==> src/rtl/pipeline_pkg.sv <==
// Shared definitions for the IF/ID pipeline register: instruction field
// positions, the NOP encoding and the stall FSM state type.
package pipeline_pkg;

    localparam logic [31:0] NOP_INSTR = 32'h0;
    localparam int          RS_MSB    = 25;
    localparam int          RS_LSB    = 21;
    localparam int          RT_MSB    = 20;
    localparam int          RT_LSB    = 16;
    localparam logic [4:0]  REG_ZERO  = 5'd0;

    typedef enum logic {
        RUN   = 1'b0,
        STALL = 1'b1
    } fsm_state_t;

endpackage

==> src/rtl/hazard_detect.sv <==
// Load-use hazard detection between the instruction in ID and a load in EX.
// Both source fields are compared regardless of opcode.
module hazard_detect
    import pipeline_pkg::*;
(
    input  logic       valid,
    input  logic       idex_mem_read,
    input  logic [4:0] idex_reg_rt,
    input  logic [4:0] rs,
    input  logic [4:0] rt,
    output logic       hazard
);

    // Writes to $zero never produce a value, so they cannot cause a hazard.
    assign hazard = valid && idex_mem_read && (idex_reg_rt != REG_ZERO) &&
                    ((idex_reg_rt == rs) || (idex_reg_rt == rt));

endmodule

==> src/rtl/if_id_stage.sv <==
// IF/ID pipeline register with load-use stall, redirect flush and
// saturating stall/flush event counters.
module if_id_stage
    import pipeline_pkg::*;
#(
    parameter int DATA_W = 32,
    parameter int CNT_W  = 16
) (
    input  logic              clk,
    input  logic              rst,
    input  logic [DATA_W-1:0] instr_in,
    input  logic [DATA_W-1:0] pc_plus_4_in,
    input  logic              flush,
    input  logic              idex_mem_read,
    input  logic [4:0]        idex_reg_rt,
    output logic [DATA_W-1:0] instr_out,
    output logic [DATA_W-1:0] pc_plus_4_out,
    output logic              valid_out,
    output logic              pc_write,
    output logic              ctrl_zero,
    output logic [CNT_W-1:0]  stall_cnt,
    output logic [CNT_W-1:0]  flush_cnt
);

    fsm_state_t state;
    logic       hazard;
    logic       stall_now;

    function automatic logic [CNT_W-1:0] sat_inc(input logic [CNT_W-1:0] v);
        return (&v) ? v : v + 1'b1;
    endfunction

    hazard_detect u_hazard_detect (
        .valid         (valid_out),
        .idex_mem_read (idex_mem_read),
        .idex_reg_rt   (idex_reg_rt),
        .rs            (instr_out[RS_MSB:RS_LSB]),
        .rt            (instr_out[RT_MSB:RT_LSB]),
        .hazard        (hazard)
    );

    // Flush and reset both override a pending hazard.
    assign stall_now = hazard && !flush && !rst;
    assign pc_write  = !stall_now;
    assign ctrl_zero = stall_now;

    always_ff @(posedge clk) begin
        if (rst) begin
            instr_out     <= '0;
            pc_plus_4_out <= '0;
            valid_out     <= 1'b0;
            stall_cnt     <= '0;
            flush_cnt     <= '0;
            state         <= RUN;
        end else if (flush) begin
            instr_out     <= DATA_W'(NOP_INSTR);
            pc_plus_4_out <= pc_plus_4_in;
            valid_out     <= 1'b0;
            flush_cnt     <= sat_inc(flush_cnt);
            state         <= RUN;
        end else if (hazard) begin
            // A repeated hazard while already stalled simply stalls again.
            stall_cnt     <= sat_inc(stall_cnt);
            state         <= STALL;
        end else begin
            instr_out     <= instr_in;
            pc_plus_4_out <= pc_plus_4_in;
            valid_out     <= 1'b1;
            if (state == STALL) begin
                state <= RUN;
            end
        end
    end

endmodule

==> config.mk <==
export PLATFORM = ihp-sg13g2
export DESIGN_NAME = if_id_stage
export DESIGN_NICKNAME = d
export VERILOG_FILES = /design/src/rtl/pipeline_pkg.sv /design/src/rtl/hazard_detect.sv /design/src/rtl/if_id_stage.sv
export SDC_FILE = /design/constraint.sdc
export NUM_CORES = 1
export LEC_CHECK = 0
export BUFFER_PORTS_ARGS = -buffer_cell sg13g2_buf_2
export CAP_MARGIN = 20
export CORE_UTILIZATION = 46
export DETAILED_ROUTE_END_ITERATION = 10
export HOLD_SLACK_MARGIN = 0.1
export PLACE_DENSITY = 0.74
export SLEW_MARGIN = 5
export SYNTH_ARGS = -nofsm -noshare
export SYNTH_HDL_FRONTEND = slang
export SYNTH_HIERARCHICAL = 1
export SYNTH_SLANG_ARGS = --single-unit
==> constraint.sdc <==
create_clock -name clk -period 1.48 [get_ports clk]
set_input_delay 0.222 -clock clk [delete_from_list [all_inputs] [get_ports clk]]
set_output_delay 0.222 -clock clk [all_outputs]
set_load 0.05 [all_outputs]
Word level (Yosys, flattened, before mapping)

Cells that the tools add are included.

$add $sub $neg: 2
Multiply operators: 0
Divide/modulo/power cells: 0
Magnitude comparators: 0
Equality and inequality tests: 3
Shift-type cells: 0
Mux-type cells: 2
Bitwise logic cells: 3
Reduce and logical (&&, ||, !) cells: 15

Operators with widths:

| cell                    | count |
|---|---|
| $mux W32                | 2 |
| $add A16 B1 Y16 const B | 2 |
| $reduce_and A16 Y1      | 2 |
| $eq A5 B5 Y1            | 2 |
| $logic_and A1 B1 Y1     | 5 |
| $reduce_bool A5 Y1      | 1 |
| $logic_not A1 Y1        | 3 |
| $not A1 Y1              | 3 |
| $reduce_and A3 Y1       | 1 |
| $ne A2 B2 Y1 const B    | 1 |
| $reduce_and A2 Y1       | 1 |
| $reduce_or A2 Y1        | 1 |
| $logic_or A1 B1 Y1      | 1 |

Register bits after elaboration: 97
Latch bits: 0
Memory bits (writable): 0
Bits in read-only memories: 0
Bits of input ports: 73
Output and inout bits: 99
Word-level logic and storage cells: 30
Memories kept: 0

Depth between registers and ports, before layout

Gate-level depths: netlist of run 1.

Depth after elaboration: 6
Depth in mapped cells: 10
Depth with buffers taken out: 8

Cells and area by module

Netlist of run 1, hierarchy kept.

By module, submodules not included:

| module        | times used | cells an instance | area each (µm²) | seq. area each (µm²) |
|---|---|---|---|---|
| if_id_stage   | 1          | 475               | 8,101.3         | 4,751.9 |
| hazard_detect | 1          | 18                | 234.1           | 0.0 |

Worst setup path after synthesis of run 1

Ideal clock, no wire load.

Path type: reg2out
Start: register instr_out[25]
End: output pc_write
Arrival: 1.822 ns
Data required time: 1.258 ns
Slack: -0.564 ns
Stages on the path, launching flop included: 10
Buffers on the path: 2
Path through: dfrbpq_1 > xor2_1 > nor3_2 > nand3_1 > a21oi_1 > nand2b_1 > buf_1 > buf_1 > nor2_1 > inv_1

Longest elaborated chain between the ends: 6

Ends and longest elaborated chain:

| what                             | RTL line            | source |
|---|---|---|
| from (decl)                      | if_id_stage.sv:16   | `output logic [DATA_W-1:0] instr_out,` |
| from (signal assigned)           | if_id_stage.sv:56   | `instr_out <= DATA_W'(NOP_INSTR);` |
| from (signal assigned)           | if_id_stage.sv:66   | `instr_out <= instr_in;` |
| $eq A5 B5 Y1                     | hazard_detect.sv:16 | `((idex_reg_rt == rs) \|\| (idex_reg_rt == rt));` |
| $logic_or A1 B1 Y1               | hazard_detect.sv:16 |  |
| $logic_and A1 B1 Y1              | hazard_detect.sv:15 | `assign hazard = valid && idex_mem_read && (idex_reg_rt != REG_ZERO) &&` |
| net hazard                       | if_id_stage.sv:26   | `logic hazard;` |
| $logic_and A1 B1 Y1 (2 in a row) | if_id_stage.sv:43   | `assign stall_now = hazard && !flush && !rst;` |
| net ctrl_zero                    | if_id_stage.sv:20   | `output logic ctrl_zero,` |
| $logic_not A1 Y1                 | if_id_stage.sv:44   | `assign pc_write = !stall_now;` |
| to (decl)                        | if_id_stage.sv:19   | `output logic pc_write,` |

The timed path passes the listed nets, and every way through them passes these cells.

Final worst setup path of run 1

Start: register instr_out[23]
End: output pc_write

Longest elaborated chain between the ends: 6

Ends and longest elaborated chain:

| what                             | RTL line |
|---|---|
| $eq A5 B5 Y1                     | hazard_detect.sv:16 |
| $logic_or A1 B1 Y1               | hazard_detect.sv:16 |
| $logic_and A1 B1 Y1              | hazard_detect.sv:15 |
| net hazard                       | if_id_stage.sv:26 |
| $logic_and A1 B1 Y1 (2 in a row) | if_id_stage.sv:43 |
| $logic_not A1 Y1                 | if_id_stage.sv:44 |

The timed path passes the listed nets, and every way through them passes these cells.

==> results of run 1 <==
==> metrics by stage <==
step	std cells	power, uW	hold slack (ns)
after floorplan	589	3948	0.3324
after global placement	789	4116	0.2807
after detailed placement	789	4127	0.2876
after CTS	888	5759	0.1495
after global routing	888	5901	0.1501
final	888	5710	0.1633
==> cells by family after synthesis <==
group,count (synthesis)
other,1
and+or+nand+nor,234
muxes,11
DFF,97
AOI/OAI and AO/OA,97
xor gates and xnor gates,10
buffers and inverters,43
==> repair_timing <==
| item | 4_1_cts | 5_1_grt |
|---|---|---|
| hold buffers | 64 | 0 |
| pin swaps | 5 | 4 |
| hold endpoints to repair | 64 | 0 |
| setup buffers | 3 | 1 |
| endpoints found under the setup margin | 2 | 74 |
| gates resized for setup | 13 | 7 |
==> sequential cells by signal (all words and copies together) (netlist names) <==
register,flops
instr_out,32
flush_cnt,16
stall_cnt,16
valid_out,1
pc_plus_4_out,32
==> cell usage after synthesis <==
cell | instances | area share
or3_1 | 1 | 0.0015
and4_1 | 6 | 0.010
or3_2 | 1 | 0.0017
nor3_2 | 5 | 0.0098
buf_4 | 1 | 0.0017
and3_1 | 2 | 0.0030
a221oi_1 | 1 | 0.0017
a21oi_1 | 85 | 0.093
nor4_2 | 3 | 0.0078
nor3_1 | 16 | 0.017
buf_1 | 29 | 0.025
nor2b_1 | 12 | 0.013
xnor2_1 | 4 | 0.0070
mux2_1 | 11 | 0.024
xor2_1 | 6 | 0.010
nand2b_1 | 34 | 0.037
nand4_1 | 8 | 0.010
nor2_1 | 22 | 0.019
inv_1 | 13 | 0.0085
dfrbpq_1 | 97 | 0.57
and2_1 | 3 | 0.0033
o21ai_1 | 11 | 0.012
tiehi | 1 | 0.00087
nor4_1 | 6 | 0.0078
nand3b_1 | 1 | 0.0015
or2_1 | 2 | 0.0022
nand2_1 | 102 | 0.089
nand3_1 | 10 | 0.011
==> area by class of cell <==
cell class | instances | area, um^2 | share of cell area
inverters | 13 | 76.20 | 0.006071
repair buffers | 297 | 3230 | 0.2573
clock buffers | 17 | 391.9 | 0.03122
flip-flops and latches | 97 | 4770 | 0.3800
tie cells | 97 | 704.0 | 0.05609
multi-input cells | 352 | 3299 | 0.2628
clock inverters | 15 | 81.65 | 0.006505
==> critical path, delay by kind of cell, from the launching register on <==
family                    cells  cell delay [ns]
AOI/OAI and AO/OA             1             0.10
and+or+nand+nor               4             0.42
DFF                           1             0.20
xor gates and xnor gates      1             0.12
buffers and inverters         3             0.23
==> layout by cell type (no fill, tap or decap), drive strengths merged <==
master | Yosys | routed
tiehi | 1 | 97
or3 | 2 | 2
nand2 | 102 | 102
xnor2 | 4 | 4
nand3 | 10 | 10
or2 | 2 | 2
xor2 | 6 | 6
nor2b | 12 | 12
nor2 | 22 | 22
buf | 30 | 250
and2 | 3 | 3
nand4 | 8 | 8
and3 | 2 | 2
nand2b | 34 | 34
nor3 | 21 | 21
mux2 | 11 | 11
nand3b | 1 | 1
nor4 | 9 | 9
and4 | 6 | 6
dlygate4sd3 | 0 | 64
dfrbpq | 97 | 97
o21ai | 11 | 11
a221oi | 1 | 1
a21oi | 85 | 85
inv | 13 | 28
==> power groups by stage <==
stage	logic, uW	registers, uW	clock network, uW
6_report	537	3670	1500
4_1_cts	528	3670	1560
2_1_floorplan	112	3840	0
3_5_place_dp	422	3710	0
3_3_place_gp	413	3700	0
5_1_grt	575	3670	1650
==> layer usage <==
| metal | wire length (um) | part of all wire | track usage | vias up |
|---|---|---|---|---|
| Metal3 | 8297 | 0.41 | 0.1385 | 78 |
| Metal2 | 11400 | 0.57 | 0.2467 | 2059 |
| Metal4 | 340 | 0.017 | 0.0009519 | 3 |
| Metal1 | - | - | - | 2426 |
| Metal5 | 8 | 0.00040 | 0 | - |
==> path summary, 6_finish.rpt <==
check	start	to	slack, ns	cells past startpoint
max	instr_out[23]	pc_write	-0.15	9
min	flush	flush_cnt[0]	0.16	3
max reg2reg	instr_out[23]	pc_plus_4_out[6]	-0.01	11
min reg2reg	pc_plus_4_out[27]	pc_plus_4_out[27]	0.30	2
==> impl_results.md, run 1 <==
* Status: complete, but fails checks
* Violated checks: fanout limit, setup timing
* # port buffers at 171
* Post-placement cell area at 0.01092 mm^2
* Setup TNS at -0.3107 ns
* Vias/cell at 5.142
* Fin Clk Skew at roughly 0.0094 ns
* Multiplexer share of the synthesized area at 0.02394
* Setup ws final at -0.1474 ns
* CTS max path bufs at 2
* Clock power frac at 0.263
* Post-synthesis xor/xnor area fraction at 0.01741
* Synth warn at 4
* Req. time, crit path at between 1 and 1.5 ns
* H-tree depth at 4
* Cell Pwr Density at roughly 450 mW/mm^2
* CP Cell Sequence: xor2_1, nor3_2, nand3_1, a21oi_2, nand2b_1, buf_2, nor2_2, inv_4, buf_16
* Initial Util at 0.4705
* Post-synthesis cell type count at 28
* Core area at 0.01772 mm^2
* Worst VDD drop at between 9000 and 10,000 uV
* GRT Total Usage at 0.09348
* Share of layout cells above drive strength 1 at 0.2658
* Fin util at 0.7084
* Routed Antenna Nets at 0
* Synthesis-to-layout area growth at 50.59%
* CP Class: flip-flop to primary output
* Largest net degree at the start of global routing at 17
* Layout filler cell count at 800
* Sw Share at 0.1748
* Slew Limit Fails at 0
* Drt pass-1 iters at 4
* Simple-gate share of the synthesized area at 0.2460
* Sequential share of power at 0.642
* Total number of vias at 4,566
* Critical-path maximum fanout at 2
* # rows at 35
* Crit. End Element: primary output
* RSZ-0062 raised after global routing: yes
* Clock network latency to the later pin of the worst-skew pair at 0.33 ns
* Tap cells at 0
* Routability congestion estimate at 0.5688
* Mapped Cells at between 400 and 500
* Pre-CTS WS at -0.1034 ns
* Post-DP HPWL at between 15,000 and 20,000 um
* Die H at 169.6 um
* Post-Synthesis Cell Area at between 0.008 and 0.009 mm^2
* Arr. time, crit path at about 1.4 ns
* DR iter-0 viols at approximately 140
* Initial antenna violation count at 0
* Worst slew margin at 0.8750
* DIE WIDTH at roughly 170 um
* Root Buffer: buf_4
* Routed len/inst at 22.57 um
* Logic pwr share at 0.094
* Die ar. at roughly 0.029 mm^2
* Vias in the first global route at about 4,700
* Tcrit/Tclk final at 1.100
* P_sw at roughly 1000 uW
* Hold crit path type: input pin to flip-flop
* Clk sinks at slightly below 100
* Register area share after synthesis at 0.5701
* Final #Nets at around 950
* Leak at 0.4192 uW
* Io pins at 172
* Largest family of logic cells by synthesized area: simple AND/OR/NAND/NOR gates
* TritonCTS Buffers at 17
* Internal power at roughly 4700 uW
* Total Routed Length at approximately 20,000 um
* Minimum clock period at 1.627 ns
* Fmax at approximately 610 MHz
* Setup violators final at 7
* Syn avg cell area at ~17 um^2
* Max-fanout violation count at 1
* Final Hold Fails at 0
* Max cap viols at 0
* Antenna fix cells at 0
* Compound-Gate Fraction of Synth Area at 0.1062
* CP startpoint kind: flip-flop
* Critical Path Slowest Stage Cell: dfrbpq_2
* Clock Pin Slew Worst Setup and Hold Paths at roughly 0.030 ns
* First-pass GRT wire length at a little over 30,000 um
* Worst Tran Pin Value at 0.3134 ns
* Slowest stage delay, CP at approximately 0.2 ns
* DRC violations left at 0
* Grt ovf at 0
* CTS tree: built
* Post-route cell area at 0.01255 mm^2
* Synthesized flop and latch total at between 90 and 100
No activity file was read; power rests on OpenSTA's default activity.
==> inputs of run 2 (changes only) <==
CORE_MARGIN = 22   (was unset)
==> impl_results.md, run 2 (synthesis gave the netlist of run 1 again) <==
* Status: complete, but fails checks (unchanged)
* Violated checks: fanout limit, setup timing (unchanged)
* Initial antenna violation count at 0 (unchanged)
* TritonCTS Buffers at 17 (unchanged)
* Vias in the first global route at 4,708 (was 4,663)
* Antenna fix cells at 0 (unchanged)
* Crit. End Element: flip-flop (was primary output)
* Most frequent cells in the layout: buf_2 (188), nand2_1 (102), tiehi (97) (was buf_2 (185), nand2_1 (102), tiehi (97))
* Final Hold Fails at 0 (unchanged)
* Final #Nets at 956 (was 948)
* Layout filler cell count at 815 (was 800)
* Die H at 178.6 um (was 169.6 um)
* Routability congestion estimate at 0.5721 (was 0.5688)
* CP Class: flip-flop to flip-flop (was flip-flop to primary output)
* Die ar. at 0.03190 mm^2 (was 0.02877 mm^2)
* Routed Antenna Nets at 0 (unchanged)
* Inst Count DP at 789 (unchanged)
* # rows at 35 (unchanged)
* Max-fanout violation count at 1 (unchanged)
* Setup ws final at -0.2291 ns (was -0.1474 ns)
* CP startpoint kind: flip-flop (unchanged)
* DRC violations left at 0 (unchanged)
* Total number of vias at 4,676 (was 4,566)
* Vias/cell at 5.219 (was 5.142)
* Max cap viols at 0 (unchanged)
* Pre-CTS WS at -0.1060 ns (was -0.1034 ns)
* Hold_sp: flush (unchanged)
* Tap cells at 0 (unchanged)
* Biggest regs: instr_out x32, pc_plus_4_out x32 (unchanged)
* R2R Path End: stall_cnt[5] (was pc_plus_4_out[6])
* Layout Cells excl Fill at 896 (was 888)
* # port buffers at 171 (unchanged)
* Tcrit/Tclk final at 1.155 (was 1.100)
* Most common cell after layout, fill and taps aside: buf_2 (unchanged)
* Fmax at 585.1 MHz (was 614.5 MHz)
* Req. time, crit path at 1.70 ns (was 1.26 ns)
* Min-Delay Endpoint: flush_cnt[0] (unchanged)
* Routed len/inst at 24.40 um (was 22.57 um)
* Clk sinks at 97 (unchanged)
* Slew Limit Fails at 0 (unchanged)
* Root Buffer: buf_4 (unchanged)
* First-pass GRT wire length at 32,410 um (was 31,080 um)
* Total Routed Length at 21,860 um (was 20,040 um)
* Fin Clk Skew at 0.005924 ns (was 0.009420 ns)
* Grt ovf at 0 (unchanged)
* Cell Pwr Density at 455.3 mW/mm^2 (was 454.9 mW/mm^2)
* Minimum clock period at 1.709 ns (was 1.627 ns)
* Worst VDD drop at 20,630 uV (was 9359 uV)
* Leak at 0.4168 uW (was 0.4192 uW)
* Post-DP HPWL at 16,360 um (was 15,270 um)
* Synthesis-to-layout area growth at 51.15% (was 50.59%)
* Worst slew margin at 0.8574 (was 0.8750)
* Worst reg-to-reg path cell count at 12 (was 11)
* RSZ-0062 raised after global routing: yes (unchanged)
* Io pins at 172 (unchanged)
* Register area at 0.004770 mm^2 (unchanged)
* Multi-input logic area at 0.003319 mm^2 (was 0.003299 mm^2)
* CTS tree: built (unchanged)
* H-tree depth at 4 (unchanged)
* GRT Total Usage at 0.09051 (was 0.09348)
* Core area at 0.01778 mm^2 (was 0.01772 mm^2)
* Critical-path maximum fanout at 7 (was 2)
* Setup violators final at 23 (was 7)
* DR iter-0 viols at 250 (was 141)
* Worst Tran Pin Value at 0.3575 ns (was 0.3134 ns)
* Largest net degree at the start of global routing at 17 (unchanged)
* Hold crit path type: input pin to flip-flop (unchanged)
* Hold Path Stages at 3 (unchanged)
* Clock network latency to the later pin of the worst-skew pair at 0.33 ns (about the same)
* Drt pass-1 iters at 4 (unchanged)
* Arr. time, crit path at 1.92 ns (was 1.41 ns)
* Initial Util at 0.4688 (was 0.4705)
* Share of layout cells above drive strength 1 at 0.2679 (was 0.2658)
* Worst reg-to-reg setup slack at -0.23 ns (was -0.01 ns)
* Reg-to-Reg Start: instr_out[16] (was instr_out[23])
* Crit path launch: instr_out[16] (was instr_out[23])
* DIE WIDTH at 178.6 um (was 169.6 um)
* Clock Pin Slew Worst Setup and Hold Paths at 0.04 ns (was 0.03 ns)
* CTS max path bufs at 2 (unchanged)
-- run 2: changes by cell type in the layout (fill, tap and decap cells not counted), sizes merged --
cell / delta
buf: +8
-- run 2: worst max path at each step --
stage | to | slack (ns)
after floorplan | pc_write | -0.02
after global placement | pc_plus_4_out[3] | -0.009
after detailed placement | instr_out[8] | -0.11
after CTS | pc_write | -0.20
after global routing | stall_cnt[5] | -0.30
final | stall_cnt[5] | -0.23
-- run 2: timing repair --
item,in CTS,in global routing
setup buffers,7,7
gates resized for setup,13,16
hold endpoints to repair,64,0
pin swaps,8,7
endpoints found under the setup margin,4,79
hold buffers,64,0
-- run 2: routing by layer --
metal | wire (um) | global-route usage | up-vias
Metal1 | - | - | 2439
Metal5 | 0 | 0 | -
Metal2 | 12090 | 0.2455 | 2108
Metal3 | 8922 | 0.1280 | 129
Metal4 | 847 | 0.003625 | 0
-- run 2: layout make-up --
class                   instances  share of cell area
inverters                      13            0.006048
clock buffers                  17             0.03111
flip-flops and latches         97              0.3786
clock inverters                15            0.006480
multi-input cells             352              0.2634
repair buffers                305              0.2585
tie cells                      97             0.05588
-- run 2: critical path, cell delays in order (launching register included) --
cell,delay (ns)
dfrbpq_2,0.20
xor2_1,0.13
nor3_2,0.11
nand3_1,0.10
a21oi_2,0.12
nand2b_1,0.11
buf_1,0.09
buf_2,0.08
buf_8,0.07
or2_2,0.19
buf_2,0.11
nor3_2,0.11
mux2_1,0.18
-- run 2: through the flow --
stage                     setup TNS (ns)  hold slack (ns)  instance area, um^2  total power, uW    util
after floorplan                 -0.02063           0.3324                 9074             3948       -
after global placement          -0.07761           0.2791                10880             4118  0.6120
after detailed placement          -3.809           0.2861                10880             4130  0.6120
after CTS                         -1.266           0.1435                12500             5773  0.7029
after global routing              -6.382           0.1562                12600             5911  0.7086
final                             -1.804           0.1625                12600             5736  0.7086
-- run 2: where the power goes --
group	internal (uW)	switching [uW]
clock network	846	680
logic	233	309
registers	3630	35.1
total	4710	1020
